===== src/rtl/timer_dev.sv =====
// Memory-mapped countdown timer: CTRL/PRESET/COUNT/PRESCALE registers, one-shot or auto-reload, maskable level irq.
// Optional prescaler compiled in with `define TIMER_PRESCALE_EN.
module timer_dev (
  input  logic        clk,
  input  logic        rst,
  input  logic [1:0]  addr,
  input  logic        we,
  input  logic [3:0]  be,
  input  logic [31:0] din,
  output logic [31:0] dout,
  output logic        irq
);

  typedef enum logic [1:0] {IDLE, LOAD, CNT, INT} state_t;

  state_t      state;
  logic        en;
  logic [1:0]  mode;
  logic        im;
  logic        pend;
  logic [31:0] preset;
  logic [31:0] count;
  logic        tick;
  logic        wr_ctrl;
  logic        wr_preset;

  assign wr_ctrl   = we && (addr == 2'd0);
  assign wr_preset = we && (addr == 2'd1);

`ifdef TIMER_PRESCALE_EN
  logic [7:0] prescale;
  logic [7:0] pcnt;

  assign tick = (pcnt == prescale);

  // pcnt only advances while the FSM stays in CNT; any other cycle returns it to 0
  always_ff @(posedge clk) begin
    if (!rst) begin
      prescale <= '0;
      pcnt     <= '0;
    end else begin
      if (we && (addr == 2'd3) && be[0])
        prescale <= din[7:0];
      if ((state == CNT) && en && !(tick && (count <= 32'd1)))
        pcnt <= tick ? '0 : pcnt + 8'd1;
      else
        pcnt <= '0;
    end
  end
`else
  assign tick = 1'b1;
`endif

  // Later assignments win: hardware EN clear beats the CTRL write, PEND set beats the write clear
  always_ff @(posedge clk) begin
    if (!rst) begin
      state  <= IDLE;
      en     <= 1'b0;
      mode   <= '0;
      im     <= 1'b0;
      pend   <= 1'b0;
      preset <= '0;
      count  <= '0;
    end else begin
      if (wr_ctrl && be[0]) begin
        en   <= din[0];
        mode <= din[2:1];
        im   <= din[3];
      end
      if (wr_preset) begin
        for (int unsigned i = 0; i < 4; i++) begin
          if (be[i])
            preset[8*i +: 8] <= din[8*i +: 8];
        end
      end
      if (wr_ctrl || wr_preset)
        pend <= 1'b0;

      case (state)
        IDLE: begin
          if (en)
            state <= LOAD;
        end
        LOAD: begin
          count <= preset;
          state <= CNT;
        end
        CNT: begin
          if (!en) begin
            state <= IDLE;
          end else if (tick) begin
            if (count > 32'd1) begin
              count <= count - 32'd1;
            end else begin
              count <= '0;
              state <= INT;
              pend  <= 1'b1;
            end
          end
        end
        INT: begin
          if ((mode == 2'b01) && en) begin
            state <= LOAD;
          end else begin
            en    <= 1'b0;
            state <= IDLE;
          end
        end
        default: state <= IDLE;
      endcase
    end
  end

  assign irq = pend & im;

  always_comb begin
    dout = '0;
    case (addr)
      2'd0: dout = {28'd0, im, mode, en};
      2'd1: dout = preset;
      2'd2: dout = count;
      2'd3: begin
`ifdef TIMER_PRESCALE_EN
        dout = {24'd0, prescale};
`else
        dout = '0;
`endif
      end
      default: dout = '0;
    endcase
  end

endmodule


===== config.mk =====
export PLATFORM = ihp-sg13g2
export DESIGN_NAME = timer_dev
export DESIGN_NICKNAME = d
export VERILOG_FILES = /design/src/rtl/timer_dev.sv
export SDC_FILE = /design/constraint.sdc
export NUM_CORES = 1
export LEC_CHECK = 0
export BUFFER_PORTS_ARGS = -buffer_cell sg13g2_buf_2
export CAP_MARGIN = 30
export CORE_MARGIN = 20
export CORE_UTILIZATION = 40
export CTS_BUF_LIST = sg13g2_buf_8
export DETAILED_ROUTE_END_ITERATION = 7
export GPL_TIMING_DRIVEN = 0
export PLACE_DENSITY = 0.57
export SYNTH_ARGS = -nofsm -noshare
export SYNTH_HDL_FRONTEND = slang
export SYNTH_SLANG_ARGS = --single-unit
export TNS_END_PERCENT = 20

===== constraint.sdc =====
create_clock -name clk -period 1.9 [get_ports clk]
set_input_delay 0.285 -clock clk [delete_from_list [all_inputs] [get_ports clk]]
set_output_delay 0.285 -clock clk [all_outputs]
set_load 0.01 [all_outputs]

=== Word level (Yosys, flattened, before mapping) ===
Cells that the tools add are included.

* Muxes and demuxes: 16
* $add $sub $neg: 1
* Eq/ne operators: 10
* Bitwise operators: 1
* Reduce and logical (&&, ||, !) cells: 14
* $lt $le $gt $ge: 1

{| class="wikitable"
|+ Operators by type and width
! kind !! count
|-
| $pmux 32 s4 || 1
|-
| $mux 32 || 2
|-
| $pmux 32 s2 || 1
|-
| $gt 32x1->1 const B || 1
|-
| $sub 32x1->32 const B || 1
|-
| $reduce_and 2->1 || 6
|-
| $eq 2x2->1 const B || 4
|-
| $mux 1 || 8
|-
| $pmux 2 s4 || 1
|-
| $eq 2x1->1 const B || 3
|-
| $mux 2 || 3
|-
| $logic_and 1x1->1 || 4
|-
| $logic_not 2->1 || 2
|-
| $ne 2x2->1 const B || 2
|-
| $ne 3x3->1 const B || 1
|-
| $reduce_bool 2->1 || 1
|-
| $and 1x1->1 || 1
|-
| $logic_or 1x1->1 || 1
|}

* Bits of input ports: 41
* Logic and storage cells: 53
* Register bits after elaboration: 71
* Output and inout port bits: 33

=== Logic depth before layout (Yosys ltp) ===
Gate-level depths: netlist of the first run.

* Depth in word-level cells: 7
* Gate-level depth with buffers: 9
* Depth with buffers taken out: 5

=== Least setup slack after synthesis of the first run ===
Ideal clock, no wire load.

* Path kind: input-to-output
* Start point: input port addr[1]
* End point: output port dout[12]
* Slack: 0.582 ns
* Arrival time: 1.033 ns
* Buffers on the path: 3
* Stages: 6
* Data required time: 1.615 ns
* Path through: buf_1 -> nor2b_1 -> buf_1 -> buf_1 -> a22oi_1 -> inv_1

* Word-level cells in the longest chain between the ends: 2
* Elaborated cells between the ends (all ways): 5
* Classes of those cells: eq/ne: 3; mux: 1; reduce/logical: 1

{| class="wikitable"
|+ Ends and longest elaborated chain
! item !! line !! source
|-
| start: declaration || 6 || <nowiki>input logic [1:0] addr,</nowiki>
|-
| $eq 2x2->1 (tied with other cells) || 118 || <nowiki>case (addr)</nowiki>
|-
| $pmux 32 s4 (*) || 118 ||
|-
| end: declaration || 10 || <nowiki>output logic [31:0] dout,</nowiki>
|}

Every way passes the cells marked *; elsewhere a longest branch is shown, timed or not.

=== Worst setup path in the final report of the first run ===
* Start point: register count[8]
* End point: register count[25]

* Word-level cells in the longest chain between the ends: 4
* Elaborated cells between the ends (all ways): 5
* Classes of those cells: add/sub: 1; order compare: 1; mux: 3

{| class="wikitable"
|+ Ends and longest elaborated chain
! item !! line !! source
|-
| start: declaration || 22 || <nowiki>logic [31:0] count;</nowiki>
|-
| start signal: assignment || 85 || <nowiki>count <= preset;</nowiki>
|-
| start signal: assignment || 93 || <nowiki>count <= count - 32'd1;</nowiki>
|-
| $sub 32x1->32 or $gt 32x1->1 (tied branches) || 93, 92 ||
|-
| $mux 32 (*) || 92 || <nowiki>if (count > 32'd1) begin</nowiki>
|-
| $mux 32 (*) || 89 || <nowiki>if (!en) begin</nowiki>
|-
| $pmux 32 s2 (*) || 79 || <nowiki>case (state)</nowiki>
|}

Every way passes the cells marked *; elsewhere a longest branch is shown, timed or not. The select of a mux whose other input is x is not followed.
A chain may end at the register's enable or synchronous reset.

==> results of run 1 <==
## layer usage
layer	track usage (%)	vias to the layer above	routed length, µm
Metal1	-	2347	-
Metal5	0	-	9
Metal4	0.0538	2	675
Metal2	21.1	2110	10900
Metal3	14.5	131	9830
## logic make-up (layout without fill, tap and decap cells)
family,count (synthesis),count (layout),synth area share (%)
AND/OR/NAND/NOR,227,227,25.0
buffers and inverters,97,223,8.43
multiplexers,24,24,5.31
other,1,71,0.0885
AO/OA/AOI/OAI,152,152,18.5
XOR/XNOR,1,1,0.177
flip-flops,71,71,42.4
## worst paths after layout
check,startpoint,endpoint,slack (ps),depth (start not counted)
worst min-delay path,din[20],preset[20],220,3
worst min register to register,preset[29],count[29],310,2
worst max-delay path,count[8],count[25],130,9
worst max register to register,count[8],count[25],130,9
## layout make-up
| type | instances | area, µm² | share of cell area, % |
|---|---|---|---|
| Timing Repair Buffer | 100 | 864 | 8.61 |
| Clock inverter | 9 | 49.0 | 0.489 |
| Sequential cell | 71 | 3480 | 34.7 |
| Multi-Input combinational cell | 404 | 4030 | 40.2 |
| Clock buffer | 17 | 401 | 4.00 |
| Tie cell | 71 | 515 | 5.14 |
| Buffer | 59 | 484 | 4.83 |
| Inverter | 38 | 207 | 2.06 |
## state kept, by name, indices dropped and copies added (netlist names)
register  flops
pend          1
count        32
im            1
state         2
preset       32
mode          2
en            1
## worst register-to-register path, stage by stage, from the launching register on
cell and delay [ps]:
dfrbpq_1 170, buf_4 90, or4_1 290, nor4_1 300, nand3_1 130, buf_2 140, nand2_1 120, buf_4 130
buf_2 170, o21ai_1 110
## layout by cell type (no fill, tap or decap), types with 4 or more instances in the layout
| cell type | count |
|---|---|
| nor2b_1 | 8 |
| nand4_1 | 4 |
| nand3_1 | 14 |
| and2_1 | 13 |
| a21o_1 | 9 |
| nand3b_1 | 5 |
| and3_1 | 7 |
| or2_1 | 7 |
| nor3_1 | 16 |
| a21oi_1 | 62 |
| o21ai_1 | 39 |
| buf_1 | 70 |
| tiehi | 71 |
| or4_1 | 11 |
| nand2_1 | 77 |
| buf_8 | 17 |
| nand2b_1 | 37 |
| buf_2 | 83 |
| a221oi_1 | 9 |
| buf_4 | 6 |
| a22oi_1 | 33 |
| nor2_1 | 14 |
| mux2_1 | 24 |
| inv_1 | 47 |
| dfrbpq_1 | 71 |
| nor4_1 | 8 |
## where the power goes
| part | switching, mW | internal (mW) |
|---|---|---|
| sequential | 0.0102 | 2.05 |
| clock | 0.438 | 0.664 |
| combinational | 0.110 | 0.0684 |
| total | 0.558 | 2.78 |
## what timing repair did
action / 4_1_cts / 5_1_grt
setup buffers: 0 / 0
resized for setup: 3 / 4
setup endpoints to repair: 24 / 15
hold buffers: 0 / 0
## per-stage QoR
step / total power [mW] / utilization (%)
after CTS: 3.35 / 50.3
after floorplan: 2.17 / -
after global placement: 2.24 / 46.9
after detailed placement: 2.25 / 47.9
final: 3.34 / 50.3
after global routing: 3.44 / 50.3
==> impl_metrics.ini, run 1 <==
[power]
power_density_mw_per_mm2 = 333
ir_worst_vdd_mv = 4.15
p_leak_nw = 658

[clocking]
clock_path_buffers = 2
numCtsBuffers = 17
clkSlewWorstSetupHoldPaths_ps = 30
cts_tree = done
cts.sinks = 71
htree_levels = 4
cts_root_buffer = buf_8
insertion_delay_ps = 230

[global_routing]
antenna_found_initial = 0
grt_pass1_vias = 4748
grt_overflow = 0
grt_pass1_wl_um = 32800
track_usage_pct = 8.74
grt_max_degree = 17

[flow_run]
maxCapViolations = 0

[drt]
ant_nets = 0
dr.pass1.iters = 5
vias = 4590
route.detailed.drc = 0
avgRoutedWirePerCell_um = 27.9
viasPerCell = 5.97
wl_um = 21500
drtIter0Drc = 252

[synth]
synth.most_common_cell = nand2_1
synthCells = 573
synthTopCellsByCount = nand2_1, dfrbpq_1, a21oi_1
synth.area.top_cells = dfrbpq_1, a21oi_1, nand2_1
ys.flop_type = dfrbpq_1
ys_types = 28
yosys.area.top_type = dfrbpq_1
syn_area_per_cell_um2 = 14.3
synth_top_area_share_pct = 42.4
syn_area_mm2 = 0.00820
yosysSeqAreaShare_pct = 42.4
synth-seq-cells = 71
yosysWarnings = 1

[die]
io_pins = 74
core_area_mm2 = 0.0199
die_height_um = 183
n_tap_cell = 0
dieArea_mm2 = 0.0335
die_w_um = 183
rows = 37
start_util_pct = 41.1

[cells_and_area]
stdcell_count = 769
final_cell_area_mm2 = 0.0100
fill_cells = 1227
final_layout_size_suffix_gt1_share_pct = 14.3
nets = 803
areaGrowthSynthToFinish_pct = 22.3
diodes = 0

[timing]
rsz0062_at_grt = no
fin_crit_ps = 1770
whs_ps = 223
setup_viol = 0
finalCritPeriodShare_pct = 93.2
max-slew-margin-rel_pct = 86.3
finalHoldViolCount = 0
fin_tns_setup_ps = 0
worst_slew_pin_slew_ps = 344
fin_ws_ps = 129
drv_slew = 0
drv_fanout = 1
fmax_mhz = 565
clock_skew_ps = 7.92

[critical_path]
critPathTopFamily = simple AND/OR/NAND/NOR gates
cp_data_required_time_ps = 2000
crit_chain = buf_4 > or4_1 > nor4_1 > nand3_1 > buf_2 > nand2_1 > buf_4 > buf_2 > o21ai_1
slowest_delay_ps = 300
criticalPathCategory = reg2reg
worst_path_max_delay_cell = nor4_1
startpoint_type = register
crit_path_max_fanout = 8
end_kind = register
critPathBufInv = 4
arrival_ps = 1870

[placed_design]
place.gp.congestion = 0.507
dp_hpwl_um = 17000
port_buffers = 71
dp.cells = 743
placed_area_mm2 = 0.00956
dpl_worst_slack_ps = -126

[outcome]
status = finished with violations
violations = max-fanout violations

[hold_path]
hold_class = in2reg
(Power assumes the default switching activity.)
==> run 2, diff against run 1 <==
--- a/config.mk
+++ b/config.mk
@@ -5,14 +5,14 @@
 export SDC_FILE = /design/constraint.sdc
 export NUM_CORES = 1
 export LEC_CHECK = 0
+export ABC_AREA = 1
 export BUFFER_PORTS_ARGS = -buffer_cell sg13g2_buf_2
-export CAP_MARGIN = 30
 export CORE_MARGIN = 20
-export CORE_UTILIZATION = 40
+export CORE_UTILIZATION = 30
 export CTS_BUF_LIST = sg13g2_buf_8
 export DETAILED_ROUTE_END_ITERATION = 7
 export GPL_TIMING_DRIVEN = 0
-export PLACE_DENSITY = 0.57
+export PLACE_DENSITY = 0.45
 export SYNTH_ARGS = -nofsm -noshare
 export SYNTH_HDL_FRONTEND = slang
 export SYNTH_SLANG_ARGS = --single-unit
==> impl_metrics.ini, run 2 <==
[hold_path]
hold_class = in2reg

[die]
dieArea_mm2 = 0.0401
die_height_um = 200
core_area_mm2 = 0.0248
rows = 41
io_pins = 74
n_tap_cell = 0
die_w_um = 200
start_util_pct = 31.1

[cells_and_area]
stdcell_count = 783
top_regs = count (32), preset (32)
final_layout_size_suffix_gt1_share_pct = 15.8
final_common_cell = o21ai_1
nets = 817
final_core_util_pct = 38.5
diodes = 0
mostFrequentLayoutCells = o21ai_1, inv_1, a21oi_1
areaGrowthSynthToFinish_pct = 23.7
final_cell_area_mm2 = 0.00955

[critical_path]
critPathTopFamily = buffers and inverters
startpoint_type = primary input
worst_path_max_delay_cell = buf_1
end_kind = output port
crit_path_frequent_cell = buf_1
criticalPathCategory = in2out
critPathBufInv = 7
cp_data_required_time_ps = 1620
arrival_ps = 1460
crit_chain = buf_2 > inv_1 > nand2_1 > buf_1 > buf_1 > buf_1 > buf_1 > o21ai_1 > buf_2
slowest_delay_ps = 230
crit_path_max_fanout = 8

[synth]
yosys.area.top_type = dfrbpq_1
synth.most_common_cell = o21ai_1
synthTopCellsByCount = o21ai_1, a21oi_1, inv_1, nand2_1, dfrbpq_1
synth_top_area_share_pct = 45.1
ys_types = 25
synth.area.top_cells = dfrbpq_1, o21ai_1, a21oi_1
yosysWarnings = 1
ys.flop_type = dfrbpq_1
synthCells = 585
synth-seq-cells = 71
yosysSeqAreaShare_pct = 45.1
syn_area_mm2 = 0.00771
syn_area_per_cell_um2 = 13.2

[drt]
ant_nets = 0
viasPerCell = 5.40
route.detailed.drc = 0
wl_metal2_um = 10100
wl_metal4_um = 254
avgRoutedWirePerCell_um = 26.0
vias = 4227
drtIter0Drc = 125
wl_um = 20300
dr.pass1.iters = 4
dr_wl_metal3_um = 10000

[placed_design]
placed_area_mm2 = 0.00909
place.gp.congestion = 0.520
port_buffers = 72
dpl_worst_slack_ps = 101
dp.cells = 757
dp_hpwl_um = 16300

[timing]
fin_tns_setup_ps = 0
fin_crit_ps = 1750
finalCritPeriodShare_pct = 92.1
whs_ps = 259
worst_slew_pin_slew_ps = 343
clock_skew_ps = 3.47
drv_slew = 0
finalHoldViolCount = 0
rsz0062_at_grt = no
fin_ws_ps = 150
max-slew-margin-rel_pct = 86.3
setup_viol = 0
fmax_mhz = 572
drv_fanout = 1

[power]
p_leak_nw = 975
p_sw_mw = 0.732
p_int_mw = 2.89
ir_worst_vdd_mv = 4.20
power_density_mw_per_mm2 = 379
swShare_pct = 20.2
pwr-share-clk_pct = 30.7
seq_power_share_pct = 58.2
power_mw = 3.62
combPwrFrac_pct = 11.2

[global_routing]
antenna_found_initial = 0
grt_max_degree = 17
grt_pass1_wl_um = 30500
track_usage_pct = 6.95
grt_overflow = 0
grt_pass1_vias = 4468

[clocking]
cts.sinks = 71
cts_root_buffer = buf_8
insertion_delay_ps = 230
clock_path_buffers = 2
htree_levels = 4
cts_tree = done
numCtsBuffers = 17
hold_buffers = 0
clkSlewWorstSetupHoldPaths_ps = 30
post-cts-setup-buffers = 0

[outcome]
violations = max-fanout violations
status = finished with violations

[flow_run]
maxCapViolations = 0
## run 2: layer usage
metal	GRT usage (%)	part of all wire [%]	vias to the layer above
Metal5	0	0	-
Metal4	0	1.2	0
Metal3	12.5	49	39
Metal2	15.6	49	1898
Metal1	-	-	2290
## run 2: cells by family (layout without fill, tap and decap cells)
kind of cell    after synthesis  count (layout)  synth area share (%)
compound gates              219             219                  26.0
simple gates                165             165                  17.5
buf+inv                     124             252                  10.4
flops                        71              71                  45.1
xor+xnor                      5               5                 0.941
other cells                   1              71                0.0941
## run 2: area by class of cell
class	instances	area [µm²]
fill	1686	15200
sequential	71	3480
multi-input combinational	389	3430
timing repair buffer	102	873
tie	71	515
inverter	86	481
clock buffer	17	401
buffer	38	319
clock inverter	9	49.0
## run 2: worst reg2reg max path, stage by stage (launching register included)
cell      delay (ps)
dfrbpq_1         200
inv_2             40
nor2_1            70
inv_2            110
nor2_1           190
inv_2             80
buf_1            180
nand2_1           70
buf_4            120
buf_2            100
buf_1            230
o21ai_1          100
a21oi_1           80
## run 2: worst paths after layout
| kind | startpoint | slack (ps) | endpoint | cells after the start |
|---|---|---|---|---|
| worst max register to register | state[1] | 210 | count[11] | 12 |
| worst min-delay path | din[15] | 260 | preset[15] | 3 |
| worst min register to register | preset[29] | 300 | preset[29] | 2 |
| worst max-delay path | addr[0] | 150 | dout[29] | 9 |
## run 2: power by group through the flow
stage,sequential [mW],clock [mW],combinational [mW]
after global placement,2.12,0,0.390
after global routing,2.11,1.21,0.454
final,2.11,1.11,0.404
after floorplan,2.12,0,0.268
after CTS,2.11,1.14,0.406
after detailed placement,2.12,0,0.404
## run 2: repair_timing
action	CTS	global route
endpoints found under the setup margin	0	1
hold endpoints to repair	0	0
gates resized for setup	0	1
==> run 3, diff against run 2 <==
--- a/config.mk
+++ b/config.mk
@@ -12,7 +12,6 @@
 export CTS_BUF_LIST = sg13g2_buf_8
 export DETAILED_ROUTE_END_ITERATION = 7
 export GPL_TIMING_DRIVEN = 0
-export PLACE_DENSITY = 0.45
 export SYNTH_ARGS = -nofsm -noshare
 export SYNTH_HDL_FRONTEND = slang
 export SYNTH_SLANG_ARGS = --single-unit
==> impl_metrics.ini, run 3 (synthesis results as in run 2) <==
[clocking]
hold_buffers = 0
cts_tree = done
post-cts-setup-buffers = 0
htree_levels = 4
cts.sinks = 71
clkSlewWorstSetupHoldPaths_ps = 30
cts_resized = 0
numCtsBuffers = 17
clock_path_buffers = 2
cts_root_buffer = buf_8
insertion_delay_ps = 230

[global_routing]
grt_max_degree = 17
grt_pass1_wl_um = 29000
grt_overflow = 0
antenna_found_initial = 0
grt_pass1_vias = 4338
track_usage_pct = 6.54

[placed_design]
port_buffers = 72
dp_hpwl_um = 15500
place.gp.congestion = 0.521

[die]
die_w_um = 200
n_tap_cell = 0
die_height_um = 200
start_util_pct = 31.1
dieArea_mm2 = 0.0401
core_area_mm2 = 0.0248
rows = 41
io_pins = 74

[timing]
finalCritPeriodShare_pct = 92.7
worst_slew_pin_slew_ps = 273
rsz0062_at_grt = no
max-slew-margin-rel_pct = 89.1
fin_crit_ps = 1760
setup_viol = 0
fin_tns_setup_ps = 0
finalHoldViolCount = 0
drv_fanout = 1
clock_skew_ps = 4.81
fmax_mhz = 568
drv_slew = 0

[flow_run]
maxCapViolations = 0

[drt]
wl_metal2_um = 9410
wl_metal4_um = 306
wl_um = 19200
viasPerCell = 5.34
drtIter0Drc = 189
dr_wl_metal3_um = 9430
route.detailed.drc = 0
vias = 4180
avgRoutedWirePerCell_um = 24.5
ant_nets = 0
dr.pass1.iters = 4

[cells_and_area]
diodes = 0
fill_cells = 1650
final_layout_size_suffix_gt1_share_pct = 15.7
final_core_util_pct = 38.5
top_regs = count (32), preset (32)
areaGrowthSynthToFinish_pct = 23.7
final_common_cell = o21ai_1
nets = 817
mostFrequentLayoutCells = o21ai_1, inv_1, a21oi_1

[power]
p_leak_nw = 981
combPwrFrac_pct = 11.0
seq_power_share_pct = 58.4
power_density_mw_per_mm2 = 378
swShare_pct = 19.9
pwr-share-clk_pct = 30.6
ir_worst_vdd_mv = 7.64
p_int_mw = 2.89
p_sw_mw = 0.718

[critical_path]
cp_data_required_time_ps = 1620
arrival_ps = 1480
startpoint_type = primary input
end_kind = output port
crit_path_max_fanout = 8
criticalPathCategory = in2out

[outcome]
status = finished with violations
violations = max-fanout violations

[hold_path]
hold_class = in2reg
## run 3: final cells by class
| type | instances | area [µm²] | area share (%) |
|---|---|---|---|
| multi-input cells | 389 | 3430 | 35.9 |
| flip-flops and latches | 71 | 3480 | 36.4 |
| tie cells | 71 | 515 | 5.40 |
| inverters | 86 | 481 | 5.04 |
| clock buffers | 17 | 401 | 4.20 |
| clock inverters | 9 | 49.0 | 0.513 |
| repair buffers | 102 | 871 | 9.13 |
| plain buffers | 38 | 319 | 3.35 |
## run 3: worst max-delay path, cell delays in order
cell,delay (ps)
buf_2,60
inv_1,40
nor2_1,60
buf_1,130
buf_1,240
buf_1,170
buf_1,210
nand2_1,90
o21ai_1,80
buf_2,130
## run 3: worst paths after layout
path	startpoint	endpoint	slack, ps	cells past startpoint
hold reg to reg	mode[0]	mode[0]	300	2
hold / removal	din[0]	en	260	3
setup reg to reg	state[1]	count[18]	240	12
setup / recovery	addr[0]	dout[9]	140	10
## run 3: power groups by stage
| stage | clock (mW) | combinational [mW] | sequential [mW] |
|---|---|---|---|
| 2_1_floorplan | 0 | 0.268 | 2.12 |
| 3_3_place_gp | 0 | 0.379 | 2.12 |
| 3_5_place_dp | 0 | 0.394 | 2.12 |
| 4_1_cts | 1.12 | 0.395 | 2.10 |
| 5_1_grt | 1.18 | 0.445 | 2.11 |
| 6_report | 1.10 | 0.397 | 2.11 |
## run 3: metal layers
layer / GRT usage [%] / up-vias / part of all wire [%]
Metal1: - / 2293 / -
Metal2: 14.8 / 1832 / 49
Metal3: 11.6 / 55 / 49
Metal4: 0 / 0 / 1.6
Metal5: 0 / - / 0
## run 3: metrics by stage
stage / instance area, µm² / power [mW] / hold WS [ps] / worst slack, ps / instances
final: 9540 / 3.60 / 258 / 138 / 783
after global placement: 8880 / 2.50 / 293 / 328 / 727
after CTS: 9540 / 3.62 / 243 / 126 / 783
after global routing: 9540 / 3.73 / 243 / 12.5 / 783
after detailed placement: 9090 / 2.52 / 295 / 124 / 757
after floorplan: 8220 / 2.38 / 273 / 748 / 655
